`src/rtl/inpkt_data_gather.sv`:
```
// inpkt_data_gather
//   Packs the data bytes qualified by the packet header parser into
//   WORD_WIDTH-bit words. Each word carries the packet type/id of its first
//   byte, an end-of-packet marker and a valid-byte count. Words go into a
//   2-entry FIFO whose head is shown on dout* with no added latency.
//   A parser error drops any partial word and stops gathering until reset.
// Ports
//   CLK, rst_n            clock (posedge), asynchronous active-low reset
//   din, wr_en            byte stream shared with the parser
//   pkt_data, pkt_end     parser qualifiers: data byte / last data byte
//   pkt_err               parser sticky error
//   pkt_type, pkt_id      parser packet type / id
//   full                  upstream must hold wr_en low while high
//   dout, dout_type,
//   dout_id, dout_last,
//   dout_nbytes,
//   dout_valid            head-of-buffer word
//   rd_en                 pop the head word (ignored when empty)
//   err_overflow          sticky: byte strobed while full
//   err                   sticky: parser error seen
module inpkt_data_gather #(
  parameter int WORD_WIDTH   = 16,
  parameter int PKT_TYPE_MSB = 3
) (
  input  logic                          CLK,
  input  logic                          rst_n,
  input  logic [7:0]                    din,
  input  logic                          wr_en,
  input  logic                          pkt_data,
  input  logic                          pkt_end,
  input  logic                          pkt_err,
  input  logic [PKT_TYPE_MSB:0]         pkt_type,
  input  logic [15:0]                   pkt_id,
  output logic                          full,
  output logic [WORD_WIDTH-1:0]         dout,
  output logic [PKT_TYPE_MSB:0]         dout_type,
  output logic [15:0]                   dout_id,
  output logic                          dout_last,
  output logic [$clog2(WORD_WIDTH/8):0] dout_nbytes,
  output logic                          dout_valid,
  input  logic                          rd_en,
  output logic                          err_overflow,
  output logic                          err
);

  localparam int BYTES = WORD_WIDTH / 8;
  localparam int BC_W  = $clog2(BYTES);
  localparam int NB_W  = $clog2(BYTES) + 1;

  typedef enum logic {GATHER, ERROR} state_t;

  typedef struct packed {
    logic [WORD_WIDTH-1:0]   data;
    logic [PKT_TYPE_MSB:0]   ptype;
    logic [15:0]             id;
    logic                    last;
    logic [NB_W-1:0]         nbytes;
  } entry_t;

  state_t                state, state_next;
  logic [BC_W-1:0]       bcnt;
  logic [WORD_WIDTH-1:0] gdata;
  logic [PKT_TYPE_MSB:0] gtype;
  logic [15:0]           gid;
  entry_t                buf0, buf1;
  logic [1:0]            cnt, cnt_next;

  logic                  acc, push, pop, go_err;
  entry_t                new_ent;

  always_comb begin
    go_err  = (state == GATHER) && pkt_err;
    // The error wins over a byte arriving in the same cycle.
    acc     = wr_en && pkt_data && !full && (state == GATHER) && !pkt_err;
    push    = acc && ((bcnt == BC_W'(BYTES - 1)) || pkt_end);
    pop     = rd_en && (cnt != '0);

    // Lanes above bcnt are still zero in gdata, so the pushed word has
    // unwritten lanes at 0 without extra masking.
    new_ent.data   = gdata | (WORD_WIDTH'(din) << {bcnt, 3'b000});
    new_ent.ptype  = (bcnt == '0) ? pkt_type : gtype;
    new_ent.id     = (bcnt == '0) ? pkt_id : gid;
    new_ent.last   = pkt_end;
    new_ent.nbytes = NB_W'(bcnt) + NB_W'(1);

    cnt_next = cnt;
    if (push && !pop)      cnt_next = cnt + 2'd1;
    else if (pop && !push) cnt_next = cnt - 2'd1;

    state_next = state;
    if (go_err) state_next = ERROR;
  end

  always_ff @(posedge CLK or negedge rst_n) begin
    if (!rst_n) state <= GATHER;
    else        state <= state_next;
  end

  // Gather register
  always_ff @(posedge CLK or negedge rst_n) begin
    if (!rst_n) begin
      bcnt  <= '0;
      gdata <= '0;
      gtype <= '0;
      gid   <= '0;
    end else if (go_err) begin
      bcnt  <= '0;
      gdata <= '0;
    end else if (acc) begin
      if (push) begin
        bcnt  <= '0;
        gdata <= '0;
      end else begin
        bcnt  <= bcnt + BC_W'(1);
        gdata <= new_ent.data;
      end
      if (bcnt == '0) begin
        gtype <= pkt_type;
        gid   <= pkt_id;
      end
    end
  end

  // 2-entry shift FIFO; buf0 is always the head.
  always_ff @(posedge CLK or negedge rst_n) begin
    if (!rst_n) begin
      buf0 <= '0;
      buf1 <= '0;
      cnt  <= '0;
      full <= 1'b0;
    end else begin
      cnt  <= cnt_next;
      full <= (cnt_next == 2'd2);
      case ({push, pop})
        2'b10: begin
          if (cnt == '0) buf0 <= new_ent;
          else           buf1 <= new_ent;
        end
        2'b01: buf0 <= buf1;
        2'b11: begin
          if (cnt == 2'd2) begin
            buf0 <= buf1;
            buf1 <= new_ent;
          end else begin
            buf0 <= new_ent;
          end
        end
        default: ;
      endcase
    end
  end

  always_ff @(posedge CLK or negedge rst_n) begin
    if (!rst_n) begin
      err          <= 1'b0;
      err_overflow <= 1'b0;
    end else begin
      if (pkt_err)       err          <= 1'b1;
      if (wr_en && full) err_overflow <= 1'b1;
    end
  end

  always_comb begin
    dout        = buf0.data;
    dout_type   = buf0.ptype;
    dout_id     = buf0.id;
    dout_last   = buf0.last;
    dout_nbytes = buf0.nbytes;
    dout_valid  = (cnt != '0);
  end

endmodule

```
`config.mk`:
```
export PLATFORM = asap7
export DESIGN_NAME = inpkt_data_gather
export DESIGN_NICKNAME = d
export VERILOG_FILES = /design/src/rtl/inpkt_data_gather.sv
export SDC_FILE = /design/constraint.sdc
export NUM_CORES = 1
export LEC_CHECK = 0
export BUFFER_PORTS_ARGS = -buffer_cell BUFx2_ASAP7_75t_R
export CELL_PAD_IN_SITES_DETAIL_PLACEMENT = 0
export CELL_PAD_IN_SITES_GLOBAL_PLACEMENT = 2
export CORE_MARGIN = 0.5
export CORE_UTILIZATION = 41
export CORNER = TC
export DETAILED_ROUTE_END_ITERATION = 12
export PLACE_DENSITY_LB_ADDON = 0.1
export SLEW_MARGIN = 20
export SYNTH_ARGS = -nofsm -noshare
export SYNTH_HDL_FRONTEND = slang
export SYNTH_SLANG_ARGS = --single-unit
```
`constraint.sdc`:
```
# times in ps, capacitances in fF
create_clock -name CLK -period 570 [get_ports CLK]
set_clock_uncertainty 15 [all_clocks]
set_input_delay 114 -clock CLK [delete_from_list [all_inputs] [get_ports CLK]]
set_output_delay 114 -clock CLK [all_outputs]
set_load 10 [all_outputs]
```
`asap7_excerpts/config.mk`:
```
# Excerpt of asap7/config.mk
# The design's config.mk overrides what is set with ?=.
export DONT_USE_CELLS          = *x1p*_ASAP7* *xp*_ASAP7*
export DONT_USE_CELLS          += SDF* ICG*
export IO_PLACER_H             ?= M4
export IO_PLACER_V             ?= M5
export PLACE_DENSITY ?= 0.60
export MIN_ROUTING_LAYER       ?= M2
export MIN_CLK_ROUTING_LAYER   ?= M4
export MAX_ROUTING_LAYER       ?= M7
```
`asap7_excerpts/tech.lef`:
```
# Excerpt of asap7/lef/asap7_tech_1x_201209.lef
LAYER M1
  TYPE ROUTING ;
  DIRECTION VERTICAL ;
  PITCH 0.036 ;
  WIDTH 0.018 ;
END M1
LAYER M2
  TYPE ROUTING ;
  DIRECTION HORIZONTAL ;
  WIDTH 0.018 ;
  PITCH 0.045 0.036 ;
END M2
LAYER M3
  TYPE ROUTING ;
  DIRECTION VERTICAL ;
  PITCH 0.036 ;
  WIDTH 0.018 ;
END M3
LAYER M4
  TYPE ROUTING ;
  DIRECTION HORIZONTAL ;
  PITCH 0.048 ;
  WIDTH 0.024 ;
END M4
LAYER M5
  TYPE ROUTING ;
  DIRECTION VERTICAL ;
  PITCH 0.048 ;
  WIDTH 0.024 ;
END M5
LAYER M6
  TYPE ROUTING ;
  DIRECTION HORIZONTAL ;
  PITCH 0.064 ;
  WIDTH 0.032 ;
END M6
LAYER M7
  TYPE ROUTING ;
  DIRECTION VERTICAL ;
  PITCH 0.064 ;
  WIDTH 0.032 ;
  TYPE ROUTING ;
  DIRECTION VERTICAL ;
END M7
# Excerpt of asap7/lef/asap7sc7p5t_28_R_1x_220121a.lef
SITE asap7sc7p5t
  CLASS CORE ;
  SIZE 0.054 BY 0.270 ;
END asap7sc7p5t
```
`asap7_excerpts/setRC.tcl`:
```
# Excerpt of asap7/setRC.tcl
# kohm/um and fF/um, for estimates until the routed wires are extracted.
set_layer_rc -layer M2 -resistance 4.62311E-02 -capacitance 1.84542E-01
set_layer_rc -layer M3 -resistance 3.63251E-02 -capacitance 1.53955E-01
set_layer_rc -layer M4 -resistance 2.03083E-02 -capacitance 1.89434E-01
set_layer_rc -layer M5 -resistance 1.93005E-02 -capacitance 1.71593E-01
set_layer_rc -layer M6 -resistance 1.18619E-02 -capacitance 1.76146E-01
set_layer_rc -layer M7 -resistance 1.25311E-02 -capacitance 1.47030E-01
set_wire_rc -signal -resistance 3.23151E-02 -capacitance 1.73323E-01
set_wire_rc -clock -resistance 5.13971E-02 -capacitance 1.44549E-01
```
`asap7_excerpts/cells.lib`:
```
/* Excerpt of the cell library that the flow read, with its values unchanged. Cells: for some kinds
   of gate, the type with the most instances after synthesis. It also covers part of the worst setup
   path after synthesis. Delay tables are given for some arcs of that path. Where several tables fit
   an arc's edges, the slowest sets its delay; tables that set no delay on this path are left out.
   All files have the units and conditions of the first. Other cells, attributes and tables are
   omitted. */
/* asap7/lib/NLDM/asap7sc7p5t_AO_RVT_TT_nldm_211120.lib.gz */
library (asap7sc7p5t_AO_RVT_TT_nldm_211120) {
  delay_model : table_lookup;
  capacitive_load_unit (1,ff);
  leakage_power_unit : "1pW";
  time_unit : "1ps";
  voltage_unit : "1V";
  nom_temperature : 25;
  nom_voltage : 0.7;
  operating_conditions (PVT_0P7V_25C) {
    process : 1;
    temperature : 25;
    voltage : 0.7;
  }
  cell (AO21x1_ASAP7_75t_R) {
    area : 0.08748;
    leakage_power () {
      value : 121.333;
    }
    pin (Y) {
      direction : output;
      function : "(A1 * A2) + (B)";
    }
    pin (A1) {
      direction : input;
      capacitance : 0.556025;
    }
    pin (A2) {
      direction : input;
      capacitance : 0.57002;
    }
    pin (B) {
      direction : input;
      capacitance : 0.570737;
    }
  }
}
/* asap7/lib/NLDM/asap7sc7p5t_INVBUF_RVT_TT_nldm_220122.lib.gz */
library (asap7sc7p5t_INVBUF_RVT_TT_nldm_211120) {
  lu_table_template (delay_template_7x7_x1) {
    variable_1 : input_net_transition;
    variable_2 : total_output_net_capacitance;
  }
  cell (BUFx4f_ASAP7_75t_R) {
    area : 0.11664;
    pin (Y) {
      direction : output;
      function : "A";
      timing () {
        related_pin : "A";
        timing_sense : positive_unate;
        timing_type : combinational;
        cell_fall (delay_template_7x7_x1) {
          index_1 ("5, 10, 20, 40, 80, 160, 320");
          index_2 ("2.88, 5.76, 11.52, 23.04, 46.08, 92.16, 184.32");
          values ( \
            "17.5583, 20.5875, 25.786, 35.4786, 54.4053, 92.0389, 167.31", \
            "19.3682, 22.2991, 27.5197, 37.2111, 56.1482, 93.8248, 169.025", \
            "22.941, 25.9408, 31.1485, 40.7929, 59.7147, 97.3682, 172.606", \
            "29.1482, 32.2832, 37.5894, 47.3104, 66.2207, 103.872, 179.093", \
            "37.6572, 41.0096, 46.4767, 56.3074, 75.2479, 112.885, 188.077", \
            "49.3272, 53.0293, 58.8719, 68.9032, 87.8997, 125.603, 200.791", \
            "65.1714, 69.4228, 75.8664, 86.4103, 105.288, 142.726, 217.684" \
          );
        }
      }
    }
    pin (A) {
      direction : input;
      capacitance : 1.00419;
    }
  }
  cell (INVx1_ASAP7_75t_R) {
    area : 0.04374;
    leakage_power () {
      value : 51.1588;
    }
    pin (Y) {
      direction : output;
      function : "!A";
    }
    pin (A) {
      direction : input;
      capacitance : 0.619928;
    }
  }
}
/* asap7/lib/NLDM/asap7sc7p5t_OA_RVT_TT_nldm_211120.lib.gz */
library (asap7sc7p5t_OA_RVT_TT_nldm_211120) {
  lu_table_template (delay_template_7x7_x1) {
    variable_1 : input_net_transition;
    variable_2 : total_output_net_capacitance;
  }
  cell (OA21x2_ASAP7_75t_R) {
    area : 0.10206;
    leakage_power () {
      value : 177.822;
    }
    pin (Y) {
      direction : output;
      function : "(A1 * B) + (A2 * B)";
    }
    pin (A1) {
      direction : input;
      capacitance : 0.554684;
    }
    pin (A2) {
      direction : input;
      capacitance : 0.584891;
    }
    pin (B) {
      direction : input;
      capacitance : 0.572654;
    }
  }
  cell (OAI22x1_ASAP7_75t_R) {
    area : 0.1458;
    pin (Y) {
      direction : output;
      function : "(!A1 * !A2) + (!B1 * !B2)";
      timing () {
        related_pin : "B1";
        timing_sense : negative_unate;
        timing_type : combinational;
        when : "(A1 * A2 * !B2)";
        cell_rise (delay_template_7x7_x1) {
          index_1 ("5, 10, 20, 40, 80, 160, 320");
          index_2 ("0.72, 1.44, 2.88, 5.76, 11.52, 23.04, 46.08");
          values ( \
            "12.1589, 14.997, 20.6218, 31.7974, 54.1219, 98.6756, 187.822", \
            "13.4976, 16.3431, 21.9972, 33.1611, 55.5217, 100.104, 189.222", \
            "16.0716, 18.9829, 24.6691, 35.9012, 58.2005, 102.816, 191.979", \
            "20.0724, 23.5159, 29.8229, 41.0828, 63.6485, 108.322, 197.21", \
            "25.8012, 30.104, 37.6969, 51.0261, 74.3839, 118.89, 208.129", \
            "33.9399, 39.559, 49.408, 65.8228, 93.3456, 140.7, 230.165", \
            "45.9407, 53.0924, 65.8847, 86.9499, 121.151, 178.092, 272.694" \
          );
        }
      }
    }
    pin (A1) {
      direction : input;
      capacitance : 1.07027;
    }
    pin (A2) {
      direction : input;
      capacitance : 1.2082;
    }
    pin (B1) {
      direction : input;
      capacitance : 0.978748;
    }
    pin (B2) {
      direction : input;
      capacitance : 1.12179;
    }
  }
}
/* asap7/lib/NLDM/asap7sc7p5t_SEQ_RVT_TT_nldm_220123.lib */
library (asap7sc7p5t_SEQ_RVT_TT_nldm_220123) {
  cell (DFFASRHQNx1_ASAP7_75t_R) {
    area : 0.37908;
    leakage_power () {
      value : 288.555;
    }
    pin (QN) {
      direction : output;
      function : "IQN";
    }
    pin (CLK) {
      direction : input;
      capacitance : 0.462899;
    }
    pin (D) {
      direction : input;
      capacitance : 0.561679;
    }
    pin (RESETN) {
      direction : input;
      capacitance : 0.73979;
    }
    pin (SETN) {
      direction : input;
      capacitance : 1.07945;
    }
    ff (IQN,IQNN) {
      clear : "!SETN";
      clocked_on : "CLK";
      next_state : "!D";
      preset : "!RESETN";
    }
  }
}
/* asap7/lib/NLDM/asap7sc7p5t_SIMPLE_RVT_TT_nldm_211120.lib.gz */
library (asap7sc7p5t_SIMPLE_RVT_TT_nldm_211120) {
  lu_table_template (delay_template_7x7_x1) {
    variable_1 : input_net_transition;
    variable_2 : total_output_net_capacitance;
  }
  cell (AND2x2_ASAP7_75t_R) {
    area : 0.08748;
    pin (Y) {
      direction : output;
      function : "(A * B)";
      timing () {
        related_pin : "B";
        timing_sense : positive_unate;
        timing_type : combinational;
        cell_fall (delay_template_7x7_x1) {
          index_1 ("5, 10, 20, 40, 80, 160, 320");
          index_2 ("1.44, 2.88, 5.76, 11.52, 23.04, 46.08, 92.16");
          values ( \
            "19.0076, 22.1021, 27.4, 37.0981, 55.9564, 93.4625, 168.359", \
            "20.6979, 23.8095, 29.1045, 38.8141, 57.6798, 95.1968, 170.106", \
            "24.3725, 27.4639, 32.7735, 42.4365, 61.305, 98.8263, 173.737", \
            "30.8326, 34.0313, 39.3245, 49.0644, 67.8802, 105.382, 180.273", \
            "39.9316, 43.3393, 48.9381, 58.8166, 77.7734, 115.191, 190.062", \
            "52.7046, 56.5145, 62.5248, 72.6568, 91.5942, 129.17, 203.843", \
            "70.514, 74.9035, 81.5415, 92.181, 111.274, 148.692, 223.792" \
          );
        }
      }
    }
    pin (A) {
      direction : input;
      capacitance : 0.483326;
    }
    pin (B) {
      direction : input;
      capacitance : 0.526322;
    }
  }
  cell (NAND2x1_ASAP7_75t_R) {
    area : 0.08748;
    leakage_power () {
      value : 91.2355;
    }
    pin (Y) {
      direction : output;
      function : "(!A) + (!B)";
    }
    pin (A) {
      direction : input;
      capacitance : 0.990183;
    }
    pin (B) {
      direction : input;
      capacitance : 0.990331;
    }
  }
}
```
# Use of the excerpt's cells after synthesis
# synth_cells_by_type
lib_cell,n,area_um2
DFFASRHQNx1,121,45.869
OA21x2,115,11.737
NAND2x1,103,9.010
INVx1,85,3.718
AO21x1,41,3.587
AND2x2,25,2.187
OAI22x1,22,3.208
BUFx4f,2,0.233
other types (24),96,10.570
total,610,90.119

# Worst setup path after synthesis, arc by arc
# Ideal clock, no wire load.
# synth_launch
path_type,input-to-reg
input_arrival_ps,114.0
# synth_arcs
lib_cell,arc,edges,input_transition_ps,fanout,load_cap_fF,arc_delay_ps,out_arrival_ps
NAND2x1,A->Y,rise->fall,0.0,1,0.57,5.7,119.7
OR4x1,D->Y,fall->fall,6.4,2,1.18,39.6,159.3
BUFx3,A->Y,fall->fall,17.5,10,6.89,28.3,187.6
OA31x2,A3->Y,fall->fall,20.0,7,6.35,38.2,225.8
BUFx4f,A->Y,fall->fall,29.3,10,7.58,30.6,256.4
AND2x2,B->Y,fall->fall,17.7,1,0.98,22.5,278.9
OAI22x1,B1->Y,fall->rise,8.9,1,0.56,12.6,291.5
# synth_capture
t_arrival_ps,291.5
t_required_ps,526.8
slack_ps,235.3

==> qor.yml <==
status:
  run_status: "complete, no violations"
clocking:
  ctsLongestPathBuffers: 2
  clk_pin_slew_ps: 14
  tritoncts: "done"
  root_buffer_selected_by_cts: "BUFx4"
  post-cts-setup-buffers: 0
  ctsResizeCount: 0
  tritoncts_buffer_count: 17
  htree_num_levels: 4
  clk_latency_worst_skew_pair_ps: 83
  cts.hold.buffers_added: 0
  cts_sinks: 121
finish:
  synthToLayoutAreaGrowth_pct: 18.2
  share_of_post_route_cells_with_drive_strength_above_1_pct: 34.9
  n_antenna_cell: 0
  layout.cells.most_common_list: "DFFASRHQNx1, TIEHIx1, OA21x2, NAND2x1, INVx1"
  fin_nets: 829
  layout.filler_cells: 1160
floorplanning:
  die_width_um: 15.8
  io_pins: 78
  die_h_um: 15.8
  initial_core_util_pct: 41.9
  dieArea_um2: 250
  core_box_area_um2: 215
  num_rows: 54
placement:
  gp_routability_congestion: 0.526
  placement.io_buffers: 77
  dpl.hpwl_um: 1090
critical_path:
  worst-endpoint-arrival_ps: 452
  max_stage_delay_ps: 108
  crit_path_end: "dout_id[11]"
  cell_chain_of_the_critical_path: "AND2x4 -> INVx4 -> AND2x2 -> OA31x2 -> BUFx3 -> AND2x2 -> OAI22x1"
  cp_slowest_cell: "OA31x2"
  critPathCaptureType: "flop"
  critPathMaxFanout: 44
  crit-reg2reg-capture: "dout_id[11]"
  worst_r2r_startpoint: "cnt[0]"
  required_ps: 628
  start_kind: "flop"
  critical_path.startpoint: "cnt[0]"
  reg2reg_slack_ps: 176
  worstRegToRegCells: 7
  path_class: "flop to flop"
  most_frequent_cell_on_critical_path: "AND2x2"
synth:
  postSynthAreaPerCell_um2: 0.148
  post_synth_instance_area_um2: 90.1
  synthFlopType: "DFFASRHQNx1"
  ys_seq_elements: 121
  post_synth_num_cell_types: 32
  post_synth_inst_count: 610
  yosysWarnings: 1
  synth-seq-area-share_pct: 50.9
  async_flop_share_pct: 100
timing:
  grt_setup_unrepaired: "no"
  slew_violations: 0
  maxSlewHeadroom_pct: 34.9
  transition_time_at_the_pin_with_the_least_slew_margin_ps: 208
  final_min_period_over_clock_period_pct: 69.0
  timing.setup.tns_ps: 0
  fin_worst_hold_slack_ps: 35.6
  final_period_minus_worst_setup_slack_ps: 394
  final_hold_viol_count: 0
  fmaxAchievable_mhz: 2540
  setup_violations: 0
detailed_routing:
  routed_wl_um: 1780
  maxUsedRoutingLayer: "M5"
  wl_per_cell_um: 1.94
  drc_errors: 0
  detailroute.via_count: 5965
  routed_via_density: 6.52
  m2Wirelength_um: 720
  drt.antenna.violating_nets: 0
  first_iter_violations: 129
  drt_pre_antenna_iters: 2
  routed-wl-m4_um: 114
  detailroute.wirelength.m3_um: 897
global_route:
  track_usage_pct: 9.11
  grt-ovfl-total: 0
  grt_pass1_wl_um: 2890
  grt_start_max_net_pins: 71
  first_global_vias: 5819
power_and_ir_drop:
  vdd_drop_max_mv: 1.88
  total_leakage_power_uw: 0.0879
  p_per_area_nw_per_um2: 5270
run:
  cap_violations: 0
hold_path:
  hold_class: "primary input to asynchronous set/reset pin"
## per-stage QoR
step / setup slack (ps) / utilization, % / cells / instance area [um^2] / total power [uW]
after global routing: 162 / 49.5 / 915 / 106 / 577
final: 176 / 49.5 / 915 / 106 / 561
after CTS: 178 / 49.5 / 915 / 106 / 566
after global placement: 136 / 47.1 / 883 / 101 / 292
after detailed placement: 133 / 47.1 / 883 / 101 / 293
after floorplan: 235 / - / 730 / 95.4 / 271
## how the worst min path moves through the flow
stage	end	slack (ps)	depth (start not counted)
after floorplan	err	39	1
after global placement	err	41	1
after detailed placement	err	42	1
after CTS	err_overflow	38	2
after global routing	buf1[10]	33	1
final	buf1[10]	36	1
## logic make-up (layout without fill, tap and decap cells)
family / Yosys count / count (layout) / synth area share (%)
AOI/OAI and AO/OA: 208 / 208 / 25.5
and+or+nand+nor: 152 / 152 / 15.1
buffers and inverters: 127 / 204 / 8.27
DFF: 121 / 121 / 50.9
other: 1 / 121 / 0.0485
xor gates and xnor gates: 1 / 1 / 0.178
## synth_stat cells, drive strengths merged (3+ instances only)
master	count	share of area, %
BUF	40	4.0
NOR2	15	1.5
NAND2	103	10
AO21	41	4.0
OAI21	4	0.52
INV	87	4.3
OA21	115	13
AND2	26	2.6
DFFASRHQN	121	51
OAI22	22	3.6
OR3	3	0.29
AO22	16	2.5
## where the power goes
part	leakage, uW	switching [uW]	internal (uW)	total, uW
Clock	0.00736	108	165	273
Combinational	0.0579	52.0	18.9	71.0
Sequential	0.0227	6.51	210	217
Total	0.0879	166	395	561
## metal layers
metal | up-vias | track usage (%)
M6 | 0 | 0
M3 | 242 | 19.0
M5 | 0 | 2.34
M4 | 53 | 2.63
M1 | 2229 | -
M7 | - | 0
M2 | 3441 | 20.6
## flip-flops by register name (all words and copies together) (netlist names)
| register | cells |
|---|---|
| gdata | 16 |
| bcnt | 1 |
| buf1 | 39 |
| gid | 16 |
| err_overflow | 1 |
| full | 1 |
| dout | 16 |
| dout_type | 4 |
| cnt | 2 |
| gtype | 4 |
| state | 1 |
| dout_id | 16 |
| dout_last | 1 |
| err | 1 |
| dout_nbytes | 2 |
## critical path, delay by kind of cell (launching register included)
kind            cells  cell delay, ps
compound gates      2             119
flops               1              87
simple gates        3              90
buf+inv             2              63
## area by class of cell
class                   count  area [um^2]  area share, %
flip-flops and latches    121         45.9           43.1
tie cells                 121         5.29           4.97
inverters                  87         3.88           3.64
well taps                 108         3.15           2.96
multi-input cells         361         36.8           34.5
clock inverters             9        0.714          0.671
clock buffers              23         4.43           4.16
repair buffers             85         6.39           6.00
Power figures use the tool's default switching activity.
